File: config.mk
export PLATFORM = ihp-sg13g2
export DESIGN_NAME = seg_scan_mux
export DESIGN_NICKNAME = d
export VERILOG_FILES = /design/src/rtl/seg_pkg.sv /design/src/rtl/seg_scan_timer.sv /design/src/rtl/seg_scan_mux.sv
export SDC_FILE = /design/constraint.sdc
export NUM_CORES = 1
export LEC_CHECK = 0
export ABC_CLOCK_PERIOD_IN_PS = 2900
export BUFFER_PORTS_ARGS = -buffer_cell sg13g2_buf_2
export CORE_UTILIZATION = 25
export CTS_CLUSTER_SIZE = 7
export DETAILED_ROUTE_END_ITERATION = 10
export PLACE_DENSITY = 0.43
export SETUP_SLACK_MARGIN = 0.05
export SYNTH_ARGS = -nofsm -noshare
export SYNTH_HDL_FRONTEND = slang
export SYNTH_SLANG_ARGS = --single-unit
export TNS_END_PERCENT = 1
File: constraint.sdc
create_clock -name clk -period 2.9 [get_ports clk]
set_clock_uncertainty 0.15 [all_clocks]
set_input_delay 0.145 -clock clk [delete_from_list [all_inputs] [get_ports clk]]
set_output_delay 0.145 -clock clk [all_outputs]
set_load 0.02 [all_outputs]
File: src/rtl/seg_pkg.sv
// Shared constants and types for the multiplexed 7-segment scanner.
package seg_pkg;
  localparam int NUM_DIGITS = 3;
  localparam int DP_BIT     = 0;

  localparam logic [7:0] SEG_BLANK = 8'h00;
  localparam logic [7:0] SEG_0 = 8'hFC;
  localparam logic [7:0] SEG_1 = 8'h60;
  localparam logic [7:0] SEG_2 = 8'hDA;
  localparam logic [7:0] SEG_3 = 8'hF2;
  localparam logic [7:0] SEG_4 = 8'h66;
  localparam logic [7:0] SEG_5 = 8'hB6;
  localparam logic [7:0] SEG_6 = 8'hBE;
  localparam logic [7:0] SEG_7 = 8'hE0;
  localparam logic [7:0] SEG_8 = 8'hFE;
  localparam logic [7:0] SEG_9 = 8'hE6;

  typedef enum logic {ST_BLANK, ST_DRIVE} scan_state_t;
endpackage

File: src/rtl/seg_scan_timer.sv
// Slot prescaler, digit index and BLANK/DRIVE window; flags the frame wrap.
module seg_scan_timer
  import seg_pkg::*;
#(
  parameter int SLOT_CYCLES  = 1000,
  parameter int BLANK_CYCLES = 50
) (
  input  logic        clk,
  input  logic        rst,
  output logic [1:0]  digit,
  output scan_state_t state,
  output logic        wrap,
  output logic        frame_done
);
  localparam int PW = $clog2(SLOT_CYCLES);

  logic [PW-1:0] p;
  logic          slot_end;

  assign slot_end = (p == PW'(SLOT_CYCLES - 1));
  // wrap is the last cycle of the last digit; the edge that ends it is the frame boundary
  assign wrap     = slot_end && (digit == 2'(NUM_DIGITS - 1));
  assign state    = (p < PW'(BLANK_CYCLES)) ? ST_BLANK : ST_DRIVE;

  always_ff @(posedge clk) begin
    if (rst) begin
      p          <= '0;
      digit      <= '0;
      frame_done <= 1'b0;
    end else begin
      frame_done <= wrap;
      if (slot_end) begin
        p     <= '0;
        digit <= wrap ? 2'd0 : digit + 2'd1;
      end else begin
        p <= p + PW'(1);
      end
    end
  end
endmodule

File: src/rtl/seg_scan_mux.sv
// Three-digit scan multiplexer: frame-coherent shadows, blink gating, registered outputs.
module seg_scan_mux
  import seg_pkg::*;
#(
  parameter int SLOT_CYCLES  = 1000,
  parameter int BLANK_CYCLES = 50,
  parameter int BLINK_FRAMES = 64
) (
  input  logic                  clk,
  input  logic                  rst,
  input  logic [7:0]            seg0,
  input  logic [7:0]            seg1,
  input  logic [7:0]            seg2,
  input  logic [NUM_DIGITS-1:0] dp_mask,
  input  logic                  blink_en,
  output logic [7:0]            seg_out,
  output logic [NUM_DIGITS-1:0] dig_en,
  output logic                  frame_done
);
  localparam int FW = (BLINK_FRAMES > 1) ? $clog2(BLINK_FRAMES) : 1;

  logic [1:0]                 digit;
  scan_state_t                state;
  logic                       wrap;
  logic [NUM_DIGITS-1:0][7:0] shadow;
  logic [FW-1:0]              f;
  logic                       blink_phase;
  logic [7:0]                 cur_seg;
  logic                       cur_dp;
  logic                       lit;

  seg_scan_timer #(
    .SLOT_CYCLES (SLOT_CYCLES),
    .BLANK_CYCLES(BLANK_CYCLES)
  ) u_timer (
    .clk       (clk),
    .rst       (rst),
    .digit     (digit),
    .state     (state),
    .wrap      (wrap),
    .frame_done(frame_done)
  );

  // Capture on the frame edge so a whole frame shows one consistent value
  always_ff @(posedge clk) begin
    if (rst || wrap) shadow <= {seg2, seg1, seg0};
  end

  always_ff @(posedge clk) begin
    if (rst) begin
      f           <= '0;
      blink_phase <= 1'b0;
    end else if (wrap) begin
      if (f == FW'(BLINK_FRAMES - 1)) begin
        f           <= '0;
        blink_phase <= ~blink_phase;
      end else begin
        f <= f + FW'(1);
      end
    end
  end

  always_comb begin
    cur_seg = SEG_BLANK;
    cur_dp  = 1'b0;
    for (int k = 0; k < NUM_DIGITS; k++) begin
      if (digit == 2'(k)) begin
        cur_seg = shadow[k];
        cur_dp  = dp_mask[k];
      end
    end
  end

  assign lit = (state == ST_DRIVE) && !(blink_en && blink_phase);

  always_ff @(posedge clk) begin
    if (rst || !lit) begin
      seg_out <= SEG_BLANK;
      dig_en  <= '0;
    end else begin
      seg_out <= cur_seg | (8'(cur_dp) << DP_BIT);
      dig_en  <= NUM_DIGITS'(1) << digit;
    end
  end
endmodule

# After elaboration in Yosys (flattened, before gate mapping)
# Cells that the tools add are included.
# classes
addsub	3
magnitude_cmp	1
eq_ne	4
shifts	1
mux	9
bitwise	2
n_reduce_logical	10
# op_table
operator	n
two-way mux 8 bit	3
adder 10 x 1 -> 10 bit, second input constant	1
equality test 10 bit, second input constant	1
less-than comparator 10 x 6 -> 1 bit, second input constant	1
bitwise OR 8 x 1 -> 8 bit	1
adder 6 x 1 -> 6 bit, second input constant	1
equality test 6 bit, second input constant	1
two-way mux 6 bit	1
two-way mux 1 bit	4
logical AND 1 bit	3
left shift 1 x 2 -> 3 bit, first input constant	1
adder 2 x 1 -> 2 bit, second input constant	1
equality test 2 x 1 -> 1 bit, second input constant	1
equality test 2 bit, second input constant	1
zero test 1 bit	2
zero test 2 bit	1
logical OR 1 bit	2
two-way mux 2 bit	1
AND reduction 2 bit	1
OR reduction 2 bit	1
inverter 1 bit	1
# word_totals
register_bits	55
wordCells	40

# Depth between registers and ports, before layout
# Gate-level depths: netlist of run 1.
# logic_depth
depth_word	5
depth_mapped	6
ltp_nobuf	4

# By module
# A second synthesis of run 1 with hierarchy kept.
# hier_totals
cells_unflattened	211
hier_area_um2	4512.1
# by_module_without_submodules
module	n_inst	cells_each	area_per_inst_um2	seq_area_each_um2
seg_scan_mux	1	132	3252.9	2057.5
seg_scan_timer	1	79	1259.2	636.9

# Worst setup path after synthesis of run 1
# Ideal clock, no wire load.
# synth_path
path_kind	register -> register
from	register u_timer.p[1]
to	register shadow[10] (netlist name)
arrival_time_ns	1.031
required_time_ns	2.632
path_slack_ns	1.601
stages_incl_launch_ff	6
n_path_buf	1
period_less_slack_ns	1.299
cell_sequence	dfrbpq_1 nand3_1 nor4_2 a21oi_2 buf_8 mux2_1
# synth_between
elab_chain_cells	3
# synth_rtl
element	line	source
start: declaration	seg_scan_timer.sv:17	logic [PW-1:0] p;
start signal: assignment	seg_scan_timer.sv:36	p <= p + PW'(1);
equality test 10 bit	seg_scan_timer.sv:20	assign slot_end = (p == PW'(SLOT_CYCLES - 1));
logical AND 1 bit	seg_scan_timer.sv:22	assign wrap = slot_end && (digit == 2'(NUM_DIGITS - 1));
logical OR 1 bit	seg_scan_mux.sv:46	if (rst || wrap) shadow <= {seg2, seg1, seg0};
end signal: assignment	seg_scan_mux.sv:46	
end: declaration	seg_scan_mux.sv:25	logic [NUM_DIGITS-1:0][7:0] shadow;
# Every way passes these cells.
# A chain may end at the register's enable or synchronous reset.

# Final worst setup path of run 1
# layout_path
from	register u_timer.p[1]
to	register shadow[1] (netlist name)
# Same word-level chain as after synthesis.

==> flow_summary.yaml, run 1 <==
status:
  status: "completed"
layout:
  area_growth_pct: 28.9
  final_cell_mix: "dfrbpq_1 (55), tiehi (55), buf_2 (41)"
  diodes: 0
  drive_gt1_frac: 0.168
  nets: 370
  stdcell_area_sq_um: 5740
  final_cells: 339
route:
  viasPerCell: 5.02
  metal3_length_microns: 3530
  drc: 0
  wl_metal2_microns: 3890
  drt_iter0_markers: 61
  totalWireLength_microns: 7430
  vias: 1701
  drt-pass1-iter-count: 3
  drtAntennaViolNets: 0
  wl_metal4_microns: 11
  routedWlPerCell_microns: 21.9
die:
  initial_utilization: 0.261
  core-area_sq_um: 17100
  num_rows: 34
  fp.dieH_microns: 168
  io_pins: 42
  die_w_microns: 168
  nWellTaps: 0
  dieArea_sq_um: 28400
cts:
  clockRootBuffer: "buf_4"
  clockBufferDepth: 2
  insertion_delay_ns: 0.23
  cts_made_buffers: 9
  postCtsResizedCells: 0
  cts_setup_buffers: 0
  cts.sinks: 55
  h-tree-depth: 3
  cts_tree: "built"
  clk_pin_slew_worst_paths_ns: 0.05
worst_setup_path:
  critPathBufInv: 2
  crit_path_top_delay_cell: "nand3_1"
  cp_data_arrival_time_ns: 1.71
  worst_setup_path_end_kind: "flop"
  path_class: "reg2reg"
  critPathLaunchType: "flop"
  path_cells: "nand3_1 -> nor4_2 -> a21oi_2 -> buf_1 -> buf_1 -> mux2_2"
  cpMostUsedCell: "buf_1"
  crit_fanout: 8
  required_ns: 2.87
  reg2reg_to: "shadow[1]$_DFFE_PP_"
  r2r-start: "u_timer.p[1]$_SDFF_PP0_"
  cp_top_family: "simple AND/OR/NAND/NOR gates"
  reg2reg_slack_ns: 1.16
  cpPeakStageDelay_ns: 0.26
  reg2regPathDepth: 6
place:
  gp_routability_congestion: 0.473
  hpwl_microns: 5720
  placedInstanceArea_sq_um: 5200
  dp_cells: 304
  port_buffers: 41
sta:
  fin_crit_ns: 1.74
  finalMaxSlewViolations: 0
  max_freq_ghz: 0.575
  drv_fanout: 0
  slew_headroom: 0.869
  finalCritPeriodShare: 0.599
  rsz0062_at_grt: "no"
  worst_slew_pin_slew_ns: 0.329
  finalSetupViolCount: 0
  fin_tns_setup_ns: 0
  report.final.hold_viol_count: 0
logic_synthesis:
  synth_area_leader_cell: "dfrbpq_1"
  avgSynthCellArea_sq_um: 21.5
  synthTopCellsByArea: "dfrbpq_1 (60%), mux2_1 (12%), nor2_1 (4.2%), xnor2_1 (2.3%), a21oi_1 (2.0%)"
  ys_seq_area_frac: 0.605
  synth_flop_cell: "dfrbpq_1"
  netlist_area_sq_um: 4450
  synth-seq-cells: 55
  yosys.area.top_type_share: 0.605
  yosysWarnings: 1
  synthCells: 207
  ys_types: 28
global_route:
  grt_usage: 0.0380
  grt_pass1_vias: 1886
  grt-ovfl-total: 0
  grt_start_max_net_pins: 9
  grt_pass1_wl_microns: 11800
  antenna_found_initial: 0
power:
  vdd_ir_drop_max_v: 0.00222
  powerDensity_nw_per_um2: 249
  leakagePower_nw: 736
hold_path:
  hold_depth: 4
  holdCritPathClass: "in2reg"
  hold_path_end: "dig_en[0]$_SDFF_PP0_"
  worstHoldStart: "blink_en"
run:
  cap_violations: 0
-- routing by layer --
layer   GRT usage  up-vias  share of wire
Metal1          -      979              -
Metal3     0.0644        6           0.47
Metal4          0        0         0.0015
Metal2     0.0901      716           0.52
Metal5          0        -              0
-- where the power goes --
group          internal, mW  switching, mW  total [mW]
registers              1.05         0.0126        1.07
clock network         0.116          0.158       0.274
logic                0.0589         0.0323      0.0913
total                  1.23          0.203        1.43
-- flip-flops by register name, indices dropped and copies added, names as in the netlist --
signal              count
seg_out                 8
blink_phase             1
f                       6
u_timer.digit           2
u_timer.p              10
u_timer.frame_done      1
shadow                 24
dig_en                  3
-- worst max-delay path by stage --
stage          cells past startpoint                    start                    to
2_1_floorplan                      5  u_timer.p[1]$_SDFF_PP0_  shadow[10]$_DFFE_PP_
3_3_place_gp                       6  u_timer.p[0]$_SDFF_PP0_   shadow[0]$_DFFE_PP_
3_5_place_dp                       6  u_timer.p[0]$_SDFF_PP0_   shadow[0]$_DFFE_PP_
4_1_cts                            6  u_timer.p[0]$_SDFF_PP0_   shadow[2]$_DFFE_PP_
5_1_grt                            6  u_timer.p[0]$_SDFF_PP0_   shadow[1]$_DFFE_PP_
6_report                           6  u_timer.p[1]$_SDFF_PP0_   shadow[1]$_DFFE_PP_
-- worst min-delay path, delay by kind of cell --
family                 cells  cell delay [ns]
buffers and inverters      1             0.05
and+or+nand+nor            2             0.14
AOI/OAI and AO/OA          1             0.06
-- cell families after synthesis --
logic type,share of synthesized area
DFF,0.605
xor gates and xnor gates,0.0293
and+or+nand+nor,0.149
buffers and inverters,0.0261
muxes,0.136
AOI/OAI and AO/OA,0.0529
other,0.00163
-- area by class of cell --
type                       instances  area [sq um]
timing repair buffer              77           860
clock inverter                     1          5.44
fill                            1113         11300
clock buffer                       9           131
inverter                           3          16.3
sequential                        55          2690
multi-input combinational        139          1640
tie                               55           399
-- cells in the mapped netlist (all sizes together) (4+ instances only) --
library cell	count
a21oi	11
a22oi	7
buf	9
dfrbpq	55
mux2	33
nand2	10
nand3	5
nor2	26
nor2b	4
nor3	6
nor4	4
o21ai	6
or3	7
xnor2	7
-- stage by stage --
stage | power, mW | util | hold WS [ns] | setup WS, ns
2_1_floorplan | 1.13 | - | 0.126 | 1.60
3_3_place_gp | 1.15 | 0.304 | 0.154 | 1.23
3_5_place_dp | 1.15 | 0.304 | 0.150 | 1.15
4_1_cts | 1.45 | 0.336 | 0.0453 | 1.14
5_1_grt | 1.49 | 0.336 | 0.0330 | 1.02
6_report | 1.43 | 0.336 | 0.0476 | 1.16
-- what timing repair did --
action,CTS,global route
setup endpoints to repair,0,0
hold buffers,25,0
hold endpoints to repair,25,0
Note: power is estimated with default switching activity, not from simulation.
==> run 2, diff against run 1 <==
ABC_CLOCK_PERIOD_IN_PS = 1500   (was 2900)
PLACE_DENSITY = 0.44   (was 0.43)
clock period = 1.5 ns   (was 2.9 ns; I/O delays follow)
==> flow_summary.yaml, run 2 (same netlist as run 1, synthesis figures left out) <==
status:
  status: "completed"
layout:
  area_growth_pct: 30.5
  fillCellCount: 1106
  drive_gt1_frac: 0.176
  largestRegisters: "shadow x24, u_timer.p x10, seg_out x8"
  largest_register_ffs: 24
  nets: 377
  diodes: 0
  final_cell_mix: "dfrbpq_1 (55), tiehi (55), buf_2 (42)"
  regMostFlops: "shadow"
worst_setup_path:
  worst_setup_path_end_kind: "flop"
  cp_data_arrival_time_ns: 1.37
  crit_fanout: 8
  required_ns: 1.46
  path_class: "reg2reg"
  critPathLaunchType: "flop"
hold_path:
  holdCritPathClass: "in2reg"
global_route:
  grt_pass1_wl_microns: 12300
  antenna_found_initial: 0
  grt_start_max_net_pins: 9
  grt_usage: 0.0389
  grt-ovfl-total: 0
  grt_pass1_vias: 1954
power:
  p_int_mw: 2.38
  seq_power_share: 0.745
  powerDensity_nw_per_um2: 476
  swShare: 0.141
  power.switching_mw: 0.390
  pwr-share-comb: 0.064
  clkPwrFrac: 0.191
  leakagePower_nw: 733
  vdd_ir_drop_max_v: 0.00321
sta:
  setup_ws_ns: 0.0872
  finalSetupViolCount: 0
  report.final.hold_viol_count: 0
  rsz0062_at_grt: "yes"
  max_freq_ghz: 0.708
  drv_fanout: 0
  fin_tns_setup_ns: 0
  worst_slew_pin_slew_ns: 0.368
  finalMaxSlewViolations: 0
  fin_crit_ns: 1.41
  finalCritPeriodShare: 0.942
  slew_headroom: 0.853
  hold_slack_ns: 0.00374
cts:
  clockRootBuffer: "buf_4"
  cts_tree: "built"
  clockBufferDepth: 2
  cts.sinks: 55
  clk_pin_slew_worst_paths_ns: 0.05
  h-tree-depth: 3
  insertion_delay_ns: 0.23
  cts_made_buffers: 9
die:
  io_pins: 42
  num_rows: 34
  nWellTaps: 0
  initial_utilization: 0.261
  die_w_microns: 168
  fp.dieH_microns: 168
  dieArea_sq_um: 28400
  core-area_sq_um: 17100
route:
  viasPerCell: 4.94
  drt_iter0_markers: 82
  totalWireLength_microns: 7510
  drt-pass1-iter-count: 4
  drc: 0
  routedWlPerCell_microns: 21.7
  drtAntennaViolNets: 0
  vias: 1710
place:
  gp_routability_congestion: 0.479
  dp_slack_ns: 0.0521
  port_buffers: 41
  hpwl_microns: 5870
run:
  cap_violations: 0
run 2: changes by cell type in the layout (fill, tap and decap cells not counted):
cell	change
nand2b_1	-1
nand2b_2	+1
buf_1	+4
buf_2	+1
buf_4	+2
run 2: repair_timing:
action,4_1_cts,5_1_grt
endpoints found under the hold margin,25,0
setup buffers,1,2
hold buffers,25,0
setup endpoints to repair,7,32
resized for setup,0,1
pin swaps,1,1
run 2: final cells by class:
cell class | count | area [sq um] | area share
repair buffers | 84 | 927 | 0.159
clock inverters | 1 | 5.44 | 0.000936
flip-flops and latches | 55 | 2690 | 0.463
tie cells | 55 | 399 | 0.0686
inverters | 3 | 16.3 | 0.00281
clock buffers | 9 | 131 | 0.0225
multi-input cells | 139 | 1640 | 0.282
run 2: per-layer routing:
layer	vias up	global-route usage	wire, microns
Metal1	990	-	-
Metal2	718	0.0906	3830
Metal3	2	0.0672	3680
Metal4	0	0	3
Metal5	-	0	0
run 2: final timing paths:
check,from,endpoint,slack [ns],cells after the start
worst max register to register,u_timer.p[7]$_SDFF_PP0_,f[5]$_SDFFE_PP0P_,0.09,6
worst max-delay path,u_timer.p[7]$_SDFF_PP0_,f[5]$_SDFFE_PP0P_,0.09,6
worst min-delay path,dp_mask[1],seg_out[0]$_SDFF_PP0_,0.004,4
worst min register to register,f[5]$_SDFFE_PP0P_,f[5]$_SDFFE_PP0P_,0.17,2
run 2: power by group through the flow:
stage	Clock [mW]	Sequential [mW]	Combinational [mW]
final	0.528	2.06	0.177
after detailed placement	0	2.09	0.139
after floorplan	0	2.08	0.0996
after CTS	0.565	2.06	0.180
after global placement	0	2.09	0.139
after global routing	0.619	2.07	0.198
run 2: per-stage QoR:
step           total power, mW  cells  utilization  area, sq um
3_5_place_dp              2.23    308        0.307         5240
6_report                  2.77    346        0.340         5820
2_1_floorplan             2.18    261            -         4850
4_1_cts                   2.81    344        0.339         5800
5_1_grt                   2.88    346        0.340         5820
3_3_place_gp              2.23    308        0.307         5240
run 2: critical path, cell delays in order (launching register included):
cell and delay, ns:
dfrbpq_1 0.22, nand3_1 0.17, buf_1 0.12, or4_1 0.23
buf_1 0.15, or3_1 0.17, a21oi_1 0.07
==> run 3, diff against run 2 <==
GPL_ROUTABILITY_DRIVEN = 0   (was default)
PLACE_DENSITY = 0.54   (was 0.44)
==> flow_summary.yaml, run 3 (same netlist as run 1, synthesis figures left out) <==
status:
  status: "completed"
worst_setup_path:
  reg2reg_slack_ns: 0.13
  cp_data_arrival_time_ns: 1.34
  reg2regPathDepth: 6
  cp-startpoint: "u_timer.p[1]$_SDFF_PP0_"
  reg2reg_to: "shadow[5]$_DFFE_PP_"
  cpPeakStageDelay_ns: 0.24
  crit_path_top_delay_cell: "dfrbpq_1"
  critPathLaunchType: "flop"
  path_cells: "nand3_1 -> buf_1 -> nor4_2 -> a21oi_2 -> buf_2 -> mux2_1"
  r2r-start: "u_timer.p[1]$_SDFF_PP0_"
  required_ns: 1.47
  path_class: "reg2reg"
  crit_fanout: 8
  worst_setup_path_end_kind: "flop"
route:
  wl_metal2_microns: 4030
  vias: 1771
  wl_metal4_microns: 63
  totalWireLength_microns: 7570
  drt_iter0_markers: 89
  dr.max_layer_used: "Metal4"
  drt-pass1-iter-count: 3
  drtAntennaViolNets: 0
  viasPerCell: 5.10
  metal3_length_microns: 3470
  drc: 0
  routedWlPerCell_microns: 21.8
die:
  nWellTaps: 0
  fp.dieH_microns: 168
  die_w_microns: 168
  core-area_sq_um: 17100
  num_rows: 34
  io_pins: 42
  initial_utilization: 0.261
  dieArea_sq_um: 28400
sta:
  drv_fanout: 0
  finalSetupViolCount: 0
  rsz0062_at_grt: "yes"
  hold_slack_ns: 0.0328
  fin_tns_setup_ns: 0
  finalCritPeriodShare: 0.913
  report.final.hold_viol_count: 0
  slew_headroom: 0.871
  max_freq_ghz: 0.731
  finalMaxSlewViolations: 0
  worst_slew_pin_slew_ns: 0.324
  fin_crit_ns: 1.37
layout:
  seq_area_sq_um: 2690
  area_growth_pct: 31.2
  multi_input_area_sq_um: 1640
  largest_register_ffs: 24
  drive_gt1_frac: 0.179
  fin_util: 0.342
  regMostFlops: "shadow"
  nets: 378
  fillCellCount: 1102
  largestRegisters: "shadow x24, u_timer.p x10, seg_out x8"
  diodes: 0
  final_cell_mix: "dfrbpq_1 (55), tiehi (55), buf_2 (45)"
power:
  leakagePower_nw: 729
  vdd_ir_drop_max_v: 0.00310
  powerDensity_nw_per_um2: 474
  power_mw: 2.77
place:
  hpwl_microns: 5840
  port_buffers: 41
cts:
  h-tree-depth: 3
  cts.sinks: 55
  insertion_delay_ns: 0.23
  cts_tree: "built"
  clockRootBuffer: "buf_4"
  clockBufferDepth: 2
  clk_pin_slew_worst_paths_ns: 0.05
  cts_made_buffers: 9
global_route:
  grt_pass1_wl_microns: 12000
  grt_start_max_net_pins: 9
  grt_usage: 0.0378
  grt_pass1_vias: 1977
  antenna_found_initial: 0
  grt-ovfl-total: 0
hold_path:
  worstHoldStart: "dp_mask[0]"
  hold_path_end: "seg_out[0]$_SDFF_PP0_"
  holdCritPathClass: "in2reg"
  hold_depth: 5
run:
  cap_violations: 0
==> run 3: repair_timing <==
item / in CTS / in global routing
pin swaps: 1 / 1
endpoints found under the hold margin: 30 / 0
hold buffers: 28 / 0
cloned: 0 / 0
endpoints found under the setup margin: 2 / 35
setup buffers: 2 / 1
resized for setup: 0 / 1
==> run 3: through the flow <==
| step | setup slack, ns | instance area (sq um) | instances |
|---|---|---|---|
| floorplan | 0.201 | 4850 | 261 |
| global placement | 0.0774 | 5220 | 306 |
| detailed placement | 0.0479 | 5220 | 306 |
| CTS | 0.0859 | 5830 | 346 |
| global route | 0.0230 | 5840 | 347 |
| finish | 0.131 | 5840 | 347 |
==> run 3: worst max path at each step <==
| stage | end | cells after the start |
|---|---|---|
| final | shadow[5]$_DFFE_PP_ | 6 |
| after global routing | shadow[5]$_DFFE_PP_ | 6 |
| after CTS | seg_out[0]$_SDFF_PP0_ | 7 |
| after detailed placement | f[3]$_SDFFE_PP0P_ | 6 |
| after global placement | f[3]$_SDFFE_PP0P_ | 6 |
| after floorplan | shadow[10]$_DFFE_PP_ | 5 |
==> run 3: worst max-delay path: cells and delay by family, from the launching register on <==
| kind | cells | cell delay, ns |
|---|---|---|
| DFF | 1 | 0.24 |
| and+or+nand+nor | 2 | 0.29 |
| muxes | 1 | 0.16 |
| buffers and inverters | 2 | 0.29 |
| AOI/OAI and AO/OA | 1 | 0.12 |
==> run 3: power by group <==
part           total [mW]  internal, mW  switching, mW
clock               0.524         0.223          0.299
sequential           2.06          2.04         0.0254
combinational       0.182         0.119         0.0632
total                2.77          2.38          0.388
==> run 3: per-layer routing <==
metal,global-route usage,up-vias
Metal3,0.0622,12
Metal4,0,0
Metal5,0,-
Metal1,-,995
Metal2,0.0923,764
==> run 3: area by class of cell <==
class / instances / share of cell area
timing repair buffer: 85 / 0.164
inverter: 3 / 0.00280
clock inverter: 1 / 0.000932
multi-input combinational: 139 / 0.280
sequential: 55 / 0.461
tie: 55 / 0.0683
clock buffer: 9 / 0.0224
